File: config.mk
export PLATFORM = asap7
export DESIGN_NAME = kpn_delay_stream
export DESIGN_NICKNAME = d
export VERILOG_FILES = /design/src/rtl/kpn_pkg.sv /design/src/rtl/kpn_sync_fifo.sv /design/src/rtl/kpn_delay_stream.sv
export SDC_FILE = /design/constraint.sdc
export NUM_CORES = 1
export LEC_CHECK = 0
export BUFFER_PORTS_ARGS = -buffer_cell BUFx2_ASAP7_75t_R
export CAP_MARGIN = 20
export CORE_AREA = 1 1 11.2 21.5
export CORNER = BC
export DETAILED_ROUTE_END_ITERATION = 7
export DIE_AREA = 0 0 12.2 22.5
export GPL_TIMING_DRIVEN = 0
export MAX_ROUTING_LAYER = M5
export PLACE_DENSITY = 0.78
export SYNTH_ARGS = -nofsm -noshare
export SYNTH_HDL_FRONTEND = slang
export SYNTH_HIERARCHICAL = 1
export SYNTH_MINIMUM_KEEP_SIZE = 0
export SYNTH_SLANG_ARGS = --single-unit
File: constraint.sdc
# times in ps, capacitances in fF
create_clock -name clk -period 266 [get_ports clk]
set_input_delay 53.2 -clock clk [delete_from_list [all_inputs] [get_ports clk]]
set_output_delay 53.2 -clock clk [all_outputs]
set_load 0.5 [all_outputs]
File: src/rtl/kpn_pkg.sv
// Shared KPN definitions: default token width, delay-node states
// and a ceil-log2 helper for sizing pointers and counters.
package kpn_pkg;

  localparam int KPN_WORD_W = 16;

  typedef enum logic {
    PRELOAD = 1'b0,
    PASS    = 1'b1
  } kpn_state_e;

  function automatic int log2c(input int n);
    int r;
    r = 0;
    for (int i = 0; i < 31; i++) begin
      if ((1 << i) < n) r = i + 1;
    end
    return r;
  endfunction

endpackage

File: src/rtl/kpn_sync_fifo.sv
// Synchronous FIFO for KPN token channels; registered write,
// combinational read of the head entry, synchronous clear.
// Ports: clk, rst_n, clear, push, pop, wdata, rdata, full, empty, level.
module kpn_sync_fifo
  import kpn_pkg::*;
#(
  parameter int WIDTH = KPN_WORD_W,
  parameter int DEPTH = 8,
  localparam int AW = log2c(DEPTH)
) (
  input  logic             clk,
  input  logic             rst_n,
  input  logic             clear,
  input  logic             push,
  input  logic             pop,
  input  logic [WIDTH-1:0] wdata,
  output logic [WIDTH-1:0] rdata,
  output logic             full,
  output logic             empty,
  output logic [AW:0]      level
);

  logic [WIDTH-1:0] mem [DEPTH];
  logic [AW-1:0]    wr_ptr;
  logic [AW-1:0]    rd_ptr;
  logic             push_ok;
  logic             pop_ok;

  assign full    = (level == (AW+1)'(DEPTH));
  assign empty   = (level == '0);
  assign push_ok = push && !full;
  assign pop_ok  = pop && !empty;
  assign rdata   = mem[rd_ptr];

  // Storage carries no reset; only the pointers define contents.
  always_ff @(posedge clk) begin
    if (push_ok && !clear) mem[wr_ptr] <= wdata;
  end

  always_ff @(posedge clk or negedge rst_n) begin
    if (!rst_n) begin
      wr_ptr <= '0;
      rd_ptr <= '0;
      level  <= '0;
    end else if (clear) begin
      wr_ptr <= '0;
      rd_ptr <= '0;
      level  <= '0;
    end else begin
      if (push_ok) wr_ptr <= wr_ptr + 1'b1;
      if (pop_ok)  rd_ptr <= rd_ptr + 1'b1;
      case ({push_ok, pop_ok})
        2'b10:   level <= level + 1'b1;
        2'b01:   level <= level - 1'b1;
        default: level <= level;
      endcase
    end
  end

endmodule

File: src/rtl/kpn_delay_stream.sv
// KPN z^-DELAY node: emits DELAY tokens of INIT_VALUE, then
// forwards the input stream in order through a FIFO.
// Ports: clk, rst_n, restart, in_data/in_valid/in_ready,
// out_data/out_valid/out_ready, level, preload_done.
module kpn_delay_stream
  import kpn_pkg::*;
#(
  parameter int               WIDTH      = KPN_WORD_W,
  parameter int               DELAY      = 4,
  parameter int               DEPTH      = 8,
  parameter logic [WIDTH-1:0] INIT_VALUE = '0
) (
  input  logic                     clk,
  input  logic                     rst_n,
  input  logic                     restart,
  input  logic [WIDTH-1:0]         in_data,
  input  logic                     in_valid,
  output logic                     in_ready,
  output logic [WIDTH-1:0]         out_data,
  output logic                     out_valid,
  input  logic                     out_ready,
  output logic [$clog2(DEPTH):0]   level,
  output logic                     preload_done
);

  localparam int CW = 17;
  localparam kpn_state_e RST_STATE = (DELAY > 0) ? PRELOAD : PASS;

  kpn_state_e       state;
  kpn_state_e       state_nxt;
  logic [CW-1:0]    cnt;
  logic [CW-1:0]    cnt_nxt;
  logic             push;
  logic             pop;
  logic             f_pop;
  logic [WIDTH-1:0] f_rdata;
  logic             f_full;
  logic             f_empty;

  // restart masks both handshakes so the offered token is dropped.
  assign in_ready = !f_full;
  assign push     = in_valid && in_ready && !restart;
  assign pop      = out_valid && out_ready && !restart;
  assign f_pop    = pop && (state == PASS);

  kpn_sync_fifo #(
    .WIDTH (WIDTH),
    .DEPTH (DEPTH)
  ) u_fifo (
    .clk   (clk),
    .rst_n (rst_n),
    .clear (restart),
    .push  (push),
    .pop   (f_pop),
    .wdata (in_data),
    .rdata (f_rdata),
    .full  (f_full),
    .empty (f_empty),
    .level (level)
  );

  always_ff @(posedge clk or negedge rst_n) begin
    if (!rst_n) begin
      state <= RST_STATE;
      cnt   <= CW'(DELAY);
    end else begin
      state <= state_nxt;
      cnt   <= cnt_nxt;
    end
  end

  always_comb begin
    state_nxt = state;
    cnt_nxt   = cnt;
    if (restart) begin
      state_nxt = RST_STATE;
      cnt_nxt   = CW'(DELAY);
    end else if (pop && state == PRELOAD) begin
      cnt_nxt = cnt - CW'(1);
      if (cnt == CW'(1)) state_nxt = PASS;
    end
  end

  always_comb begin
    out_valid    = 1'b0;
    out_data     = f_rdata;
    preload_done = 1'b0;
    case (state)
      PRELOAD: begin
        out_valid = 1'b1;
        out_data  = INIT_VALUE;
      end
      PASS: begin
        out_valid    = !f_empty;
        preload_done = 1'b1;
      end
      default: ;
    endcase
  end

endmodule

# == After elaboration in Yosys (flattened, before gate mapping) ==
# Memory sizes are Yosys's and may differ from the RTL's.
# Index checks and enable logic that the tools add are counted.
# word_totals
register_bits,28
memories,1
wordCells,51
in_bits,21
output_inout_bits,23
mem_bits_rw,128
# classes
bitwise_logic,1
n_eq_ne,4
add_sub_neg,5
n_reduce_logical,19
muxes,16
# memory_table
name,depth,word_bits,read_ports,rd_clocked_by_memory_dff,wr,line,text
u_fifo.mem,8,16,1,0,1,kpn_sync_fifo.sv:23,logic [WIDTH-1:0] mem [DEPTH];
# op_table
op,n
17-bit two-way mux,2
17-bit by 1-bit equality test with 1-bit output (second input constant),1
17-bit by 1-bit subtractor with 17-bit output (second input constant),1
16-bit two-way mux,1
3-bit two-way mux,4
1-bit logical AND,9
4-bit one-hot mux with 2 select lines,1
2-bit nonzero test,4
3-bit by 1-bit adder with 3-bit output (second input constant),2
1-bit two-way mux,6
4-bit by 1-bit adder with 4-bit output (second input constant),1
4-bit equality test (second input constant),1
4-bit zero test,1
4-bit two-way mux,1
4-bit by 1-bit subtractor with 4-bit output (second input constant),1
1-bit zero test,3
3-bit nonzero test,1
2-bit by 1-bit equality test with 1-bit output (second input constant),1
2-bit equality test (second input constant),1
1-bit one-hot mux with 2 select lines,1
2-bit AND reduction,1
1-bit NOT,1

# == Logic depth before layout (Yosys ltp) ==
# Gate-level depths: netlist of run 1.
# depth
word_depth,10
ltp_mapped,12
ltp_nobuf,11

# == Modules after synthesis ==
# The synthesis of run 1 kept the hierarchy.
# modules_own_cells
mod,cells_per_inst,instances,area_per_inst_um2,seq_area_each_um2
kpn_sync_fifo,750,1,95.237,41.116
kpn_delay_stream,110,1,16.140,6.823

# == Least setup slack after synthesis of run 1 ==
# OpenSTA, ideal clock, no wires.
# synth_timing
path_type,reg2reg
start,register u_fifo.level[1]
end,memory u_fifo/mem[3][10] (netlist name)
setup_slack_ps,5.2
t_required_ps,251.0
stages_incl_launch_ff,11
arrival_ps,245.8
setup_ps,15.0
synth_period_minus_slack_ps,260.8
n_path_buf,2
cell_sequence,DFFASRHQNx1 NAND3x2 NOR2x1 INVx1 AND3x1 OAI21x1 OR5x1 BUFx6f INVx3 BUFx4f AO21x2
# synth_via
elab_chain_len,8
# synth_rtl
element,line,text
from (decl),kpn_sync_fifo.sv:20,output logic [AW:0] level
from (signal assigned),kpn_sync_fifo.sv:53,2'b10: level <= level + 1'b1;
from (signal assigned),kpn_sync_fifo.sv:54,2'b01: level <= level - 1'b1;
from (signal assigned),kpn_sync_fifo.sv:55,default: level <= level;
4-bit equality test,kpn_sync_fifo.sv:29,assign full = (level == (AW+1)'(DEPTH));
net f_full,kpn_delay_stream.sv:37,logic f_full;
1-bit zero test,kpn_delay_stream.sv:41,assign in_ready = !f_full;
net in_ready,kpn_delay_stream.sv:18,"output logic in_ready,"
1-bit logical AND (2 in a row),kpn_delay_stream.sv:42,assign push = in_valid && in_ready && !restart;
net push,kpn_delay_stream.sv:33,logic push;
1-bit logical AND,kpn_sync_fifo.sv:31,assign push_ok = push && !full;
1-bit logical AND,kpn_sync_fifo.sv:37,if (push_ok && !clear) mem[wr_ptr] <= wdata;
1-bit two-way mux,kpn_sync_fifo.sv:37,
1-bit two-way mux (implied by the code),kpn_sync_fifo.sv:37,
to (decl),kpn_sync_fifo.sv:23,
# The timed path passes the listed nets, and every way through them passes these cells.

# == Worst setup path after layout of run 1 ==
# layout_timing
start,register u_fifo.rd_ptr[1]
end,output out_data[12]
# layout_via
elab_chain_len,2
# layout_rtl
element,line,text
from (decl),kpn_sync_fifo.sv:25,logic [AW-1:0] rd_ptr;
from (signal assigned),kpn_sync_fifo.sv:51,if (pop_ok) rd_ptr <= rd_ptr + 1'b1;
memory 8 x 16 bit,-,
net f_rdata[12],kpn_delay_stream.sv:36,logic [WIDTH-1:0] f_rdata;
16-bit two-way mux,kpn_delay_stream.sv:88,case (state)
to (decl),kpn_delay_stream.sv:19,"output logic [WIDTH-1:0] out_data,"
# The timed path passes the listed nets, and every way through them passes these cells.

==> results.md, run 1 <==
* Status: finished with violations
* Violated checks: negative setup slack
* Post-place setup slack at -21.7 ps
* Core Region at about 210 µm²
* Fin crit period at between 300 and 400 ps
* Final WS setup at -42.1 ps
* M4 routed WL at approximately 130 µm
* Post-synthesis compound-gate area fraction at between 20% and 30%
* Kind of critical path: flip-flop to output port
* Setup violators final at 16
* Max Used Layer: M5
* Worst Setup Start Kind: flip-flop
* Routability cong. at 0.608
* Ant diodes at 0
* Die footprint at 275 µm²
* Largest family of logic cells by synthesized area: simple AND/OR/NAND/NOR gates
* CP Capture Type: output port
* Most frequent cell after synthesis: DFFHQNx1
* Worst hold slack at roughly 7.5 ps
* Latest clock arrival within the worst-skew pair at 65 ps
* Fin. Hold Viols at 0
* Final worst clock skew at ~6.7 ps
* Yosys reg bits at roughly 160
* CTS Sinks at about 160
* Post-Syn Instances at between 800 and 900
* First-pass GRT wire length at ~3700 µm
* Synth Cell Area at 111 µm²
* Syn. warnings at 33
* Max Transition Viols Final at 0
* Period utilization at 116%
* Max Freq at between 3000 and 4000 MHz
* Starting Density at a little over half
* Worst relative slew slack at between 60 and 70%
* Crit-path max FO at 7
* Seq/Total Area, Yosys at 43.0%
* Final Power at roughly 2.4 mW
* Reg clk slew, reported paths at 12 ps
* Async SR Flop Fraction at 17.9%
* Post-DP HPWL at around 1700 µm
* LEAKAGE at around 92 nW
* 1st-pass router iterations at 4
* Worst vdd ir at a little over 7 mV
* Gr usage total at between 10% and 20%
* 1st-iter DRT viols at between 100 and 150
* XOR/XNOR Fraction of Synth Area at 2.17%
* CTS tree: built
* Pwr dens at 18200 nW/µm²
* Syn avg cell area at between 0.1 and 0.15 µm²
* Unrepaired setup endpoints after global routing: true
* Drt wl/cell at 2.12 µm
* M3 routed wirelength at between 1000 and 1500 µm
* WP data arrival at roughly 250 ps
* Placement row count at 75
* Fraction of layout cells with a size suffix above 1 at between 30% and 40%
* Layout Nets at between 900 and 1000
* Clk root buf: BUFx4
* Detail Route Antenna Nets at 0
* Die width at roughly 12 µm
* Vias in the first global route at roughly 7200
* DRT Wirelength at ~2400 µm
* # IOs at between 40 and 50
* CTS Buf Count at 17
* Area share of fa/ha/maj cells after synthesis at less than 1%
* Max-cap violations at 0
* Required @ worst endpoint at around 210 ps
* Max Root-Sink Buffers at 2
* Slew @ Worst Pin at 102 ps
* Largest net degree at the start of global routing at 29
* I/O Buffers at 43
* Vias per cell at a little under 7
* Setup TNS at -640 ps
* Commonest cells post-synth: DFFHQNx1, AO21x1, NAND2x1
* Simple-gate share of the synthesized area at around a quarter
* Top post-synthesis cells by area: DFFHQNx1, DFFASRHQNx1, AO21x1
* M2 Wirelength at 797 µm
* Vias post-DR at approximately 7600
* Synth unique cells at 32
* Congestion Overflow GR at 0
* Synth top area share at between 30% and 40%
* Area leader, netlist: DFFHQNx1
* Ys flop type: DFFHQNx1
* Area Overhead vs Synth at 16.0%
* Htree depth at 4
* Worst min-delay path category: primary input to flip-flop
* # fillers at 1076
* Die H at between 20 and 25 µm
* Remaining DRCs at 0
worst paths after layout:
kind / from / end / slack (ps) / depth (start not counted)
min in group asynchronous: rst_n / u_fifo/level[1] / 9 / 2
max reg2reg: u_fifo/level[2] / u_fifo/mem[2][14] / 8 / 11
max in group asynchronous: rst_n / cnt[2] / 206 / 2
min reg2reg: u_fifo/mem[2][1] / u_fifo/mem[2][1] / 45 / 2
max: u_fifo/rd_ptr[1] / out_data[12] / -42 / 8
min: restart / cnt[2] / 8 / 2
cell type report:
class	count	area, µm²	share of cell area (%)
clock inverters	7	0.612	0.474
plain buffers	58	6.37	4.93
flip-flops and latches	156	47.9	37.1
well taps	150	4.37	3.39
repair buffers	62	5.51	4.27
multi-input cells	560	54.7	42.3
tie cells	28	1.22	0.948
clock buffers	25	4.80	3.71
inverters	84	3.72	2.88
routing by layer:
metal  global-route usage (%)  vias to the layer above
M1                          -                     3027
M3                       26.2                      319
M2                       20.2                     4201
M4                       2.66                       47
M7                          -                        -
M5                       2.90                        0
M6                          -                        0
placed cells by master (no fill, tap or decap), types with 3 or more instances in the layout:
cell	netlist	layout
AND2x2	46	46
AND3x1	18	17
AND4x1	5	5
AND4x2	5	5
AND5x1	5	5
AND5x2	3	3
AO21x1	104	104
AO21x2	10	10
AOI21x1	8	8
BUFx10	0	16
BUFx12	0	4
BUFx12f	1	7
BUFx2	39	61
BUFx3	11	35
BUFx4f	1	3
BUFx6f	6	16
DFFASRHQNx1	28	28
DFFHQNx1	128	128
INVx1	83	82
INVx3	1	3
INVx4	0	3
NAND2x1	99	99
NOR2x1	85	84
OA211x2	50	50
OA21x2	73	73
OAI21x1	5	5
OR3x1	20	20
OR5x1	5	5
TIEHIx1	2	28
XNOR2x2	13	13
critical path: stages (launching register included):
cell and delay [ps]:
DFFASRHQNx1 53, BUFx6f 25, BUFx12f 17, BUFx12f 14, AO21x1 17, AO21x1 18
OA21x2 18, AND2x2 13, BUFx3 12
power breakdown:
group	switching [mW]	total, mW	internal (mW)
logic	0.170	0.421	0.251
clock network	0.359	0.874	0.515
registers	0.0778	1.06	0.980
total	0.606	2.35	1.75
state kept, by name, summed over array words and instances, names as in the netlist:
| signal | cells |
|---|---|
| u_fifo/mem | 128 |
| cnt | 17 |
| u_fifo/level | 4 |
| u_fifo/rd_ptr | 3 |
| u_fifo/wr_ptr | 3 |
| state | 1 |
timing repair:
item                       in CTS  in global routing
setup buffers                   7                  5
resized for setup              47                 21
hold endpoints to repair        4                  0
hold buffers                    1                  0
cloned                          3                  3
setup endpoints to repair      85                 62
pin swaps                       8                  9
cell families after synthesis:
family / after synthesis
and+or+nand+nor: 294
AOI/OAI and AO/OA: 250
DFF: 156
buffers and inverters: 142
xor gates and xnor gates: 15
other: 2
adders and majority gates: 1
per-stage QoR:
| step | cell area [µm²] | util (%) | std cells |
|---|---|---|---|
| after floorplan | 113 | - | 886 |
| after global placement | 120 | 58.4 | 1079 |
| after detailed placement | 120 | 58.4 | 1079 |
| after CTS | 128 | 62.1 | 1122 |
| after global routing | 129 | 62.9 | 1130 |
| final | 129 | 62.9 | 1130 |
No activity file was read; power rests on OpenSTA's default activity.
==> run 2: changes to the inputs <==
SETUP_SLACK_MARGIN = 30.0   (was unset)
==> run 2 against run 1 <==
  * Via count rose by 1.0%
  * Clock skew fell by 0.91 ps
  * Die area did not move
  * The flow still finishes with violations (negative setup slack)
  * Largest power group unchanged
  * Cell area rose by 5.8%
  * Count of clock-buffer cells in the layout did not move
  * Fmax rose by 1.8%
  * Sequential power barely moved
==> results.md, run 2 (same netlist as run 1, synthesis figures left out) <==
* Status: finished with violations
* Violated checks: negative setup slack
* Final instance area at approximately 140 µm²
* Post-DP HPWL at roughly 1800 µm
* Area Overhead vs Synth at 22.8%
* Placement row count at 75
* # fillers at between 1000 and 1500
* Remaining DRCs at 0
* Fin crit period at 303 ps
* Max reg flops at roughly 130
* Most flops, register: u_fifo/mem
* Worst R2R Setup Slack at between 9 and 10 ps
* Fin. Hold Viols at 0
* Final WS setup at -36.5 ps
* CTS tree: built
* Top Registers: u_fifo/mem (128), cnt (17), u_fifo/level (4)
* Htree depth at 4
* Internal at roughly 1.7 mW
* Core Region at slightly above 200 µm²
* Period utilization at 114%
* Clock network fraction of design power at about a third
* CTS Buf Count at 17
* First-pass GRT wire length at 3700 µm
* Vias in the first global route at between 7000 and 8000
* Max Transition Viols Final at 0
* Placed cell areas at 120 µm²
* Worst Setup Start Kind: flip-flop
* Largest net degree at the start of global routing at 29
* Seq pwr share at a little under half
* Setup TNS at -547 ps
* LEAKAGE at roughly 100 nW
* Reg clk slew, reported paths at 13 ps
* Die footprint at 275 µm²
* Detail Route Antenna Nets at 0
* DRT Wirelength at 2430 µm
* Worst relative slew slack at 68.7%
* Max-cap violations at 0
* Unrepaired setup endpoints after global routing: true
* Starting Density at 54.2%
* Drt wl/cell at 2.12 µm
* M2 usage at 19.6%
* WP data arrival at 249 ps
* Max Freq at between 3000 and 4000 MHz
* M3 Track Usage GR at around 27%
* Most utilized layer in the global route result: M3
* CTS Sinks at between 150 and 200
* Gr usage total at between 10% and 20%
* Max Root-Sink Buffers at 2
* Net Sw Power at 604 µW
* M3 routed wirelength at between 1000 and 1500 µm
* Commonest non-fill, non-tap cells in the layout: DFFHQNx1, AO21x1, INVx1
* Fraction of layout cells with a size suffix above 1 at around 44%
* Pwr dens at about 17000 nW/µm²
* Final Power at 2.33 mW
* CP Capture Type: output port
* M2 Wirelength at around 770 µm
* Crit-path max FO at 10
* Vias post-DR at between 7000 and 8000
* Worst min-delay path category: primary input to flip-flop
* Congestion Overflow GR at 0
* Die H at around 23 µm
* # IOs at 44
* Net Sw Frac at 25.9%
* Latest clock arrival within the worst-skew pair at 65 ps
* M4 routed WL at about 130 µm
* Worst vdd ir at approximately 7.7 mV
* 1st-pass router iterations at 4
* Commonest non-fill, non-tap cell in the layout: DFFHQNx1
* Die width at between 10 and 15 µm
* I/O Buffers at between 40 and 50
* Layout Nets at around 1000
* Slew @ Worst Pin at ~100 ps
* Vias per cell at around 6.7
* Combinational share of power at a little under a fifth
* Ant diodes at 0
* Clk root buf: BUFx4
* Routability cong. at 0.605
* Final worst clock skew at 5.75 ps
* Required @ worst endpoint at 213 ps
* Routing usage on M4 at under 10%
* 1st-iter DRT viols at roughly 150
* Setup violators final at 16
* Kind of critical path: flip-flop to output port
-- run 2: cell types whose count changed in the layout (fill, tap and decap cells not counted), moves of 15 or more --
cell,previous run,this run
NAND2x2,0,44
BUFx6f,16,32
NAND2x1,99,55
AND2x4,0,15
AND2x2,46,31
-- run 2: per-stage QoR --
stage	utilization (%)	worst slack (ps)	hold slack, ps	cells
detailed placement	58.6	-8.49	44.8	1079
floorplan	-	19.1	27.4	886
global placement	58.6	-6.40	45.0	1079
finish	66.5	-36.5	9.94	1147
CTS	64.4	-34.8	2.75	1133
global route	66.5	-44.8	7.33	1147
-- run 2: power groups by stage --
| stage | combinational (mW) | sequential (mW) | clock (mW) |
|---|---|---|---|
| 2_1_floorplan | 0.353 | 1.08 | 0 |
| 4_1_cts | 0.432 | 1.06 | 0.818 |
| 3_5_place_dp | 0.411 | 1.09 | 0 |
| 5_1_grt | 0.464 | 1.07 | 0.845 |
| 3_3_place_gp | 0.408 | 1.08 | 0 |
| 6_report | 0.448 | 1.07 | 0.814 |
-- run 2: timing repair --
action,4_1_cts,5_1_grt
setup endpoints to repair,151,134
cloned,8,2
endpoints found under the hold margin,0,2
pin swaps,15,16
hold buffers,0,1
gates resized for setup,119,68
setup buffers,16,11
-- run 2: area by class of cell --
type | count | area, µm² | area share, %
multi-input combinational | 560 | 58.8 | 43.0
inverter | 84 | 3.79 | 2.77
clock inverter | 5 | 0.365 | 0.267
buffer | 58 | 7.76 | 5.67
timing repair buffer | 81 | 7.90 | 5.78
sequential | 156 | 47.9 | 35.1
clock buffer | 25 | 4.58 | 3.35
tap | 150 | 4.37 | 3.20
tie | 28 | 1.22 | 0.896
-- run 2: worst paths after layout --
path,startpoint,end,cells after the start
setup reg to reg,u_fifo/level[1],u_fifo/mem[6][9],12
max in group asynchronous,rst_n,cnt[2],2
min in group asynchronous,rst_n,cnt[12],2
hold reg to reg,u_fifo/mem[2][3],u_fifo/mem[2][3],2
hold / removal,restart,cnt[2],2
setup / recovery,u_fifo/rd_ptr[1],out_data[13],8
-- run 2: critical path, cell delays in order (launching register included) --
cell	delay, ps
DFFASRHQNx1	46
BUFx6f	20
BUFx3	24
NOR2x1	12
AO21x1	19
AO21x1	17
OA21x2	18
AND2x2	13
BUFx2	12
-- run 2: routing by layer --
layer	vias up	share of wire [%]
M4	44	5.2
M1	3064	-
M6	0	0
M2	4254	32
M3	308	60
M5	0	2.7
M7	-	0
==> run 3: changes to the inputs <==
CORE_AREA = 1 1 10.8 20.6   (was 1 1 11.2 21.5)
DIE_AREA = 0 0 11.8 21.6   (was 0 0 12.2 22.5)
GPL_TIMING_DRIVEN = unset   (was 0)
PLACE_DENSITY = 0.8   (was 0.78)
clock period = 390 ps   (was 266 ps; I/O delays follow)
==> run 3 against run 2 <==
  * The run now ends clean
  * Power is 29% lower
  * Die area is 7.1% lower
  * Utilization is 1.9 points lower
  * Global-route usage is 1.2 points lower
  * First-iteration DRC count is 16% lower
  * Count of clock-buffer cells in the layout is 3 higher
  * Combinational power is 40% lower
  * Wire length is 18% lower
  * Cell count is 7.1% lower
==> results.md, run 3 (same netlist as run 1, synthesis figures left out) <==
* Final worst clock skew at between 4 and 5 ps
* Latest clock arrival within the worst-skew pair at roughly 63 ps
* Area of the multi-input gates at around 55 µm²
* Vias in the first global route at around 6700
* Area Overhead vs Synth at 10.3%
* 1st-iter DRT viols at 123
* Fin. Hold Viols at 0
* Drt wl/cell at ~1.9 µm
* Max-cap violations at 0
* DRT Wirelength at 2000 µm
* Cells after DPL at 1032
* Final Power at 1.65 mW
* LEAKAGE at ~80 nW
* Worst hold slack at between 20 and 30 ps
* Slew @ Worst Pin at ~130 ps
* Most flops, register: u_fifo/mem
* Crit-path max FO at 23
* Commonest non-fill, non-tap cell in the layout: DFFHQNx1
* Routability cong. at 0.572
* CTS Sinks at roughly 160
* Die H at between 20 and 25 µm
* Remaining DRCs at 0
* Die footprint at between 200 and 300 µm²
* Starting Density at 58.6%
* Vias post-DR at 7078
* Period utilization at about 90%
* Layout Nets at about 930
* Cells along the critical path: INVx1 > BUFx4f > OA211x2 > OR3x1 > OA21x2 > AND2x2 > BUFx2
* Reg clk slew, reported paths at about 13 ps
* WP data arrival at approximately 270 ps
* CTS Buf Count at 17
* CTS tree: built
* Setup TNS at 0 ps
* Max reg flops at about 130
* Required @ worst endpoint at ~310 ps
* Pwr dens at 13400 nW/µm²
* Placed cell areas at between 100 and 150 µm²
* Htree depth at 4
* Worst vdd ir at between 4 and 5 mV
* Final Core Density at between 60% and 70%
* Status: finished, final reports clean
* Setup violators final at 0
* Max Transition Viols Final at 0
* Core Region at 190 µm²
* 1st-pass router iterations at 6
* Post-DP HPWL at 1340 µm
* Post-place setup slack at between 80 and 90 ps
* Final WS setup at roughly 40 ps
* Hold-fix buffers, CTS at 0
* First-pass GRT wire length at 3230 µm
* Unrepaired setup endpoints after global routing: false
* Placement row count at 72
* Die width at approximately 12 µm
* Worst relative slew slack at slightly below 60%
* Top Registers: u_fifo/mem (128), cnt (17), u_fifo/level (4)
* Vias per cell at between 6 and 7
* Max Freq at 2860 MHz
* # fillers at 993
* Final instance area at approximately 120 µm²
* Post-Layout Cell Count at around 1100
* Detail Route Antenna Nets at 0
* Commonest non-fill, non-tap cells in the layout: DFFHQNx1, AO21x1, NAND2x1
* Max Root-Sink Buffers at 2
* Congestion Overflow GR at 0
* Clk root buf: BUFx4
* Fraction of layout cells with a size suffix above 1 at between 30% and 40%
* CP Capture Type: output port
* Kind of critical path: flip-flop to output port
* Register area at ~48 µm²
* I/O Buffers at 43
* Worst Setup Start Kind: flip-flop
* Largest net degree at the start of global routing at 35
* Gr usage total at between 10% and 20%
* Fin crit period at around 350 ps
* Crit path max-delay cell type: DFFASRHQNx1
* # IOs at 44
* Worst min-delay path category: primary input to async pin
* Crit-path max cell delay at 43 ps
* Ant diodes at 0
[run 3: changes by cell type in the layout (fill, tap and decap cells not counted), sizes merged]
| cell | previous run | this run |
|---|---|---|
| BUF | 164 | 90 |
| INV | 89 | 88 |
[run 3: metal layers]
layer | vias up | wire length (µm) | global-route usage [%]
M7 | - | 0 | -
M6 | 0 | 0 | -
M5 | 0 | 34 | 2.61
M4 | 32 | 124 | 2.47
M3 | 268 | 1140 | 23.3
M2 | 3866 | 697 | 19.7
M1 | 2912 | - | -
[run 3: final timing paths]
kind	start	to	slack, ps	depth (start not counted)
min	rst_n	u_fifo/level[1]	28	1
min in group clk	restart	u_fifo/level[2]	32	2
max in group asynchronous	rst_n	cnt[2]	314	1
max reg2reg	u_fifo/level[1]	u_fifo/mem[2][9]	91	9
max	u_fifo/rd_ptr[0]	out_data[14]	40	7
min reg2reg	u_fifo/mem[2][2]	u_fifo/mem[2][2]	45	2
[run 3: what timing repair did]
item / in CTS / in global routing
setup endpoints to repair: 13 / 5
setup buffers: 2 / 0
pin swaps: 0 / 0
hold endpoints to repair: 0 / 0
gates resized for setup: 0 / 1
[run 3: critical path, delay by kind of cell, from the launching register on]
family	cells	cell delay [ps]
simple gates	2	37
flops	1	43
buf+inv	3	72
compound gates	2	51
[run 3: power by group]
group	total [mW]	switching (mW)	internal [mW]
Sequential	0.726	0.0571	0.669
Combinational	0.269	0.104	0.165
Clock	0.657	0.238	0.418
[run 3: final cells by class]
cell class / count / area share (%)
Multi-Input combinational cell: 560 / 44.4
Sequential cell: 156 / 39.0
Clock buffer: 28 / 4.73
Timing Repair Buffer: 62 / 4.07
Tap cell: 144 / 3.42
Inverter: 84 / 3.02
Tie cell: 28 / 0.997
Clock inverter: 4 / 0.285
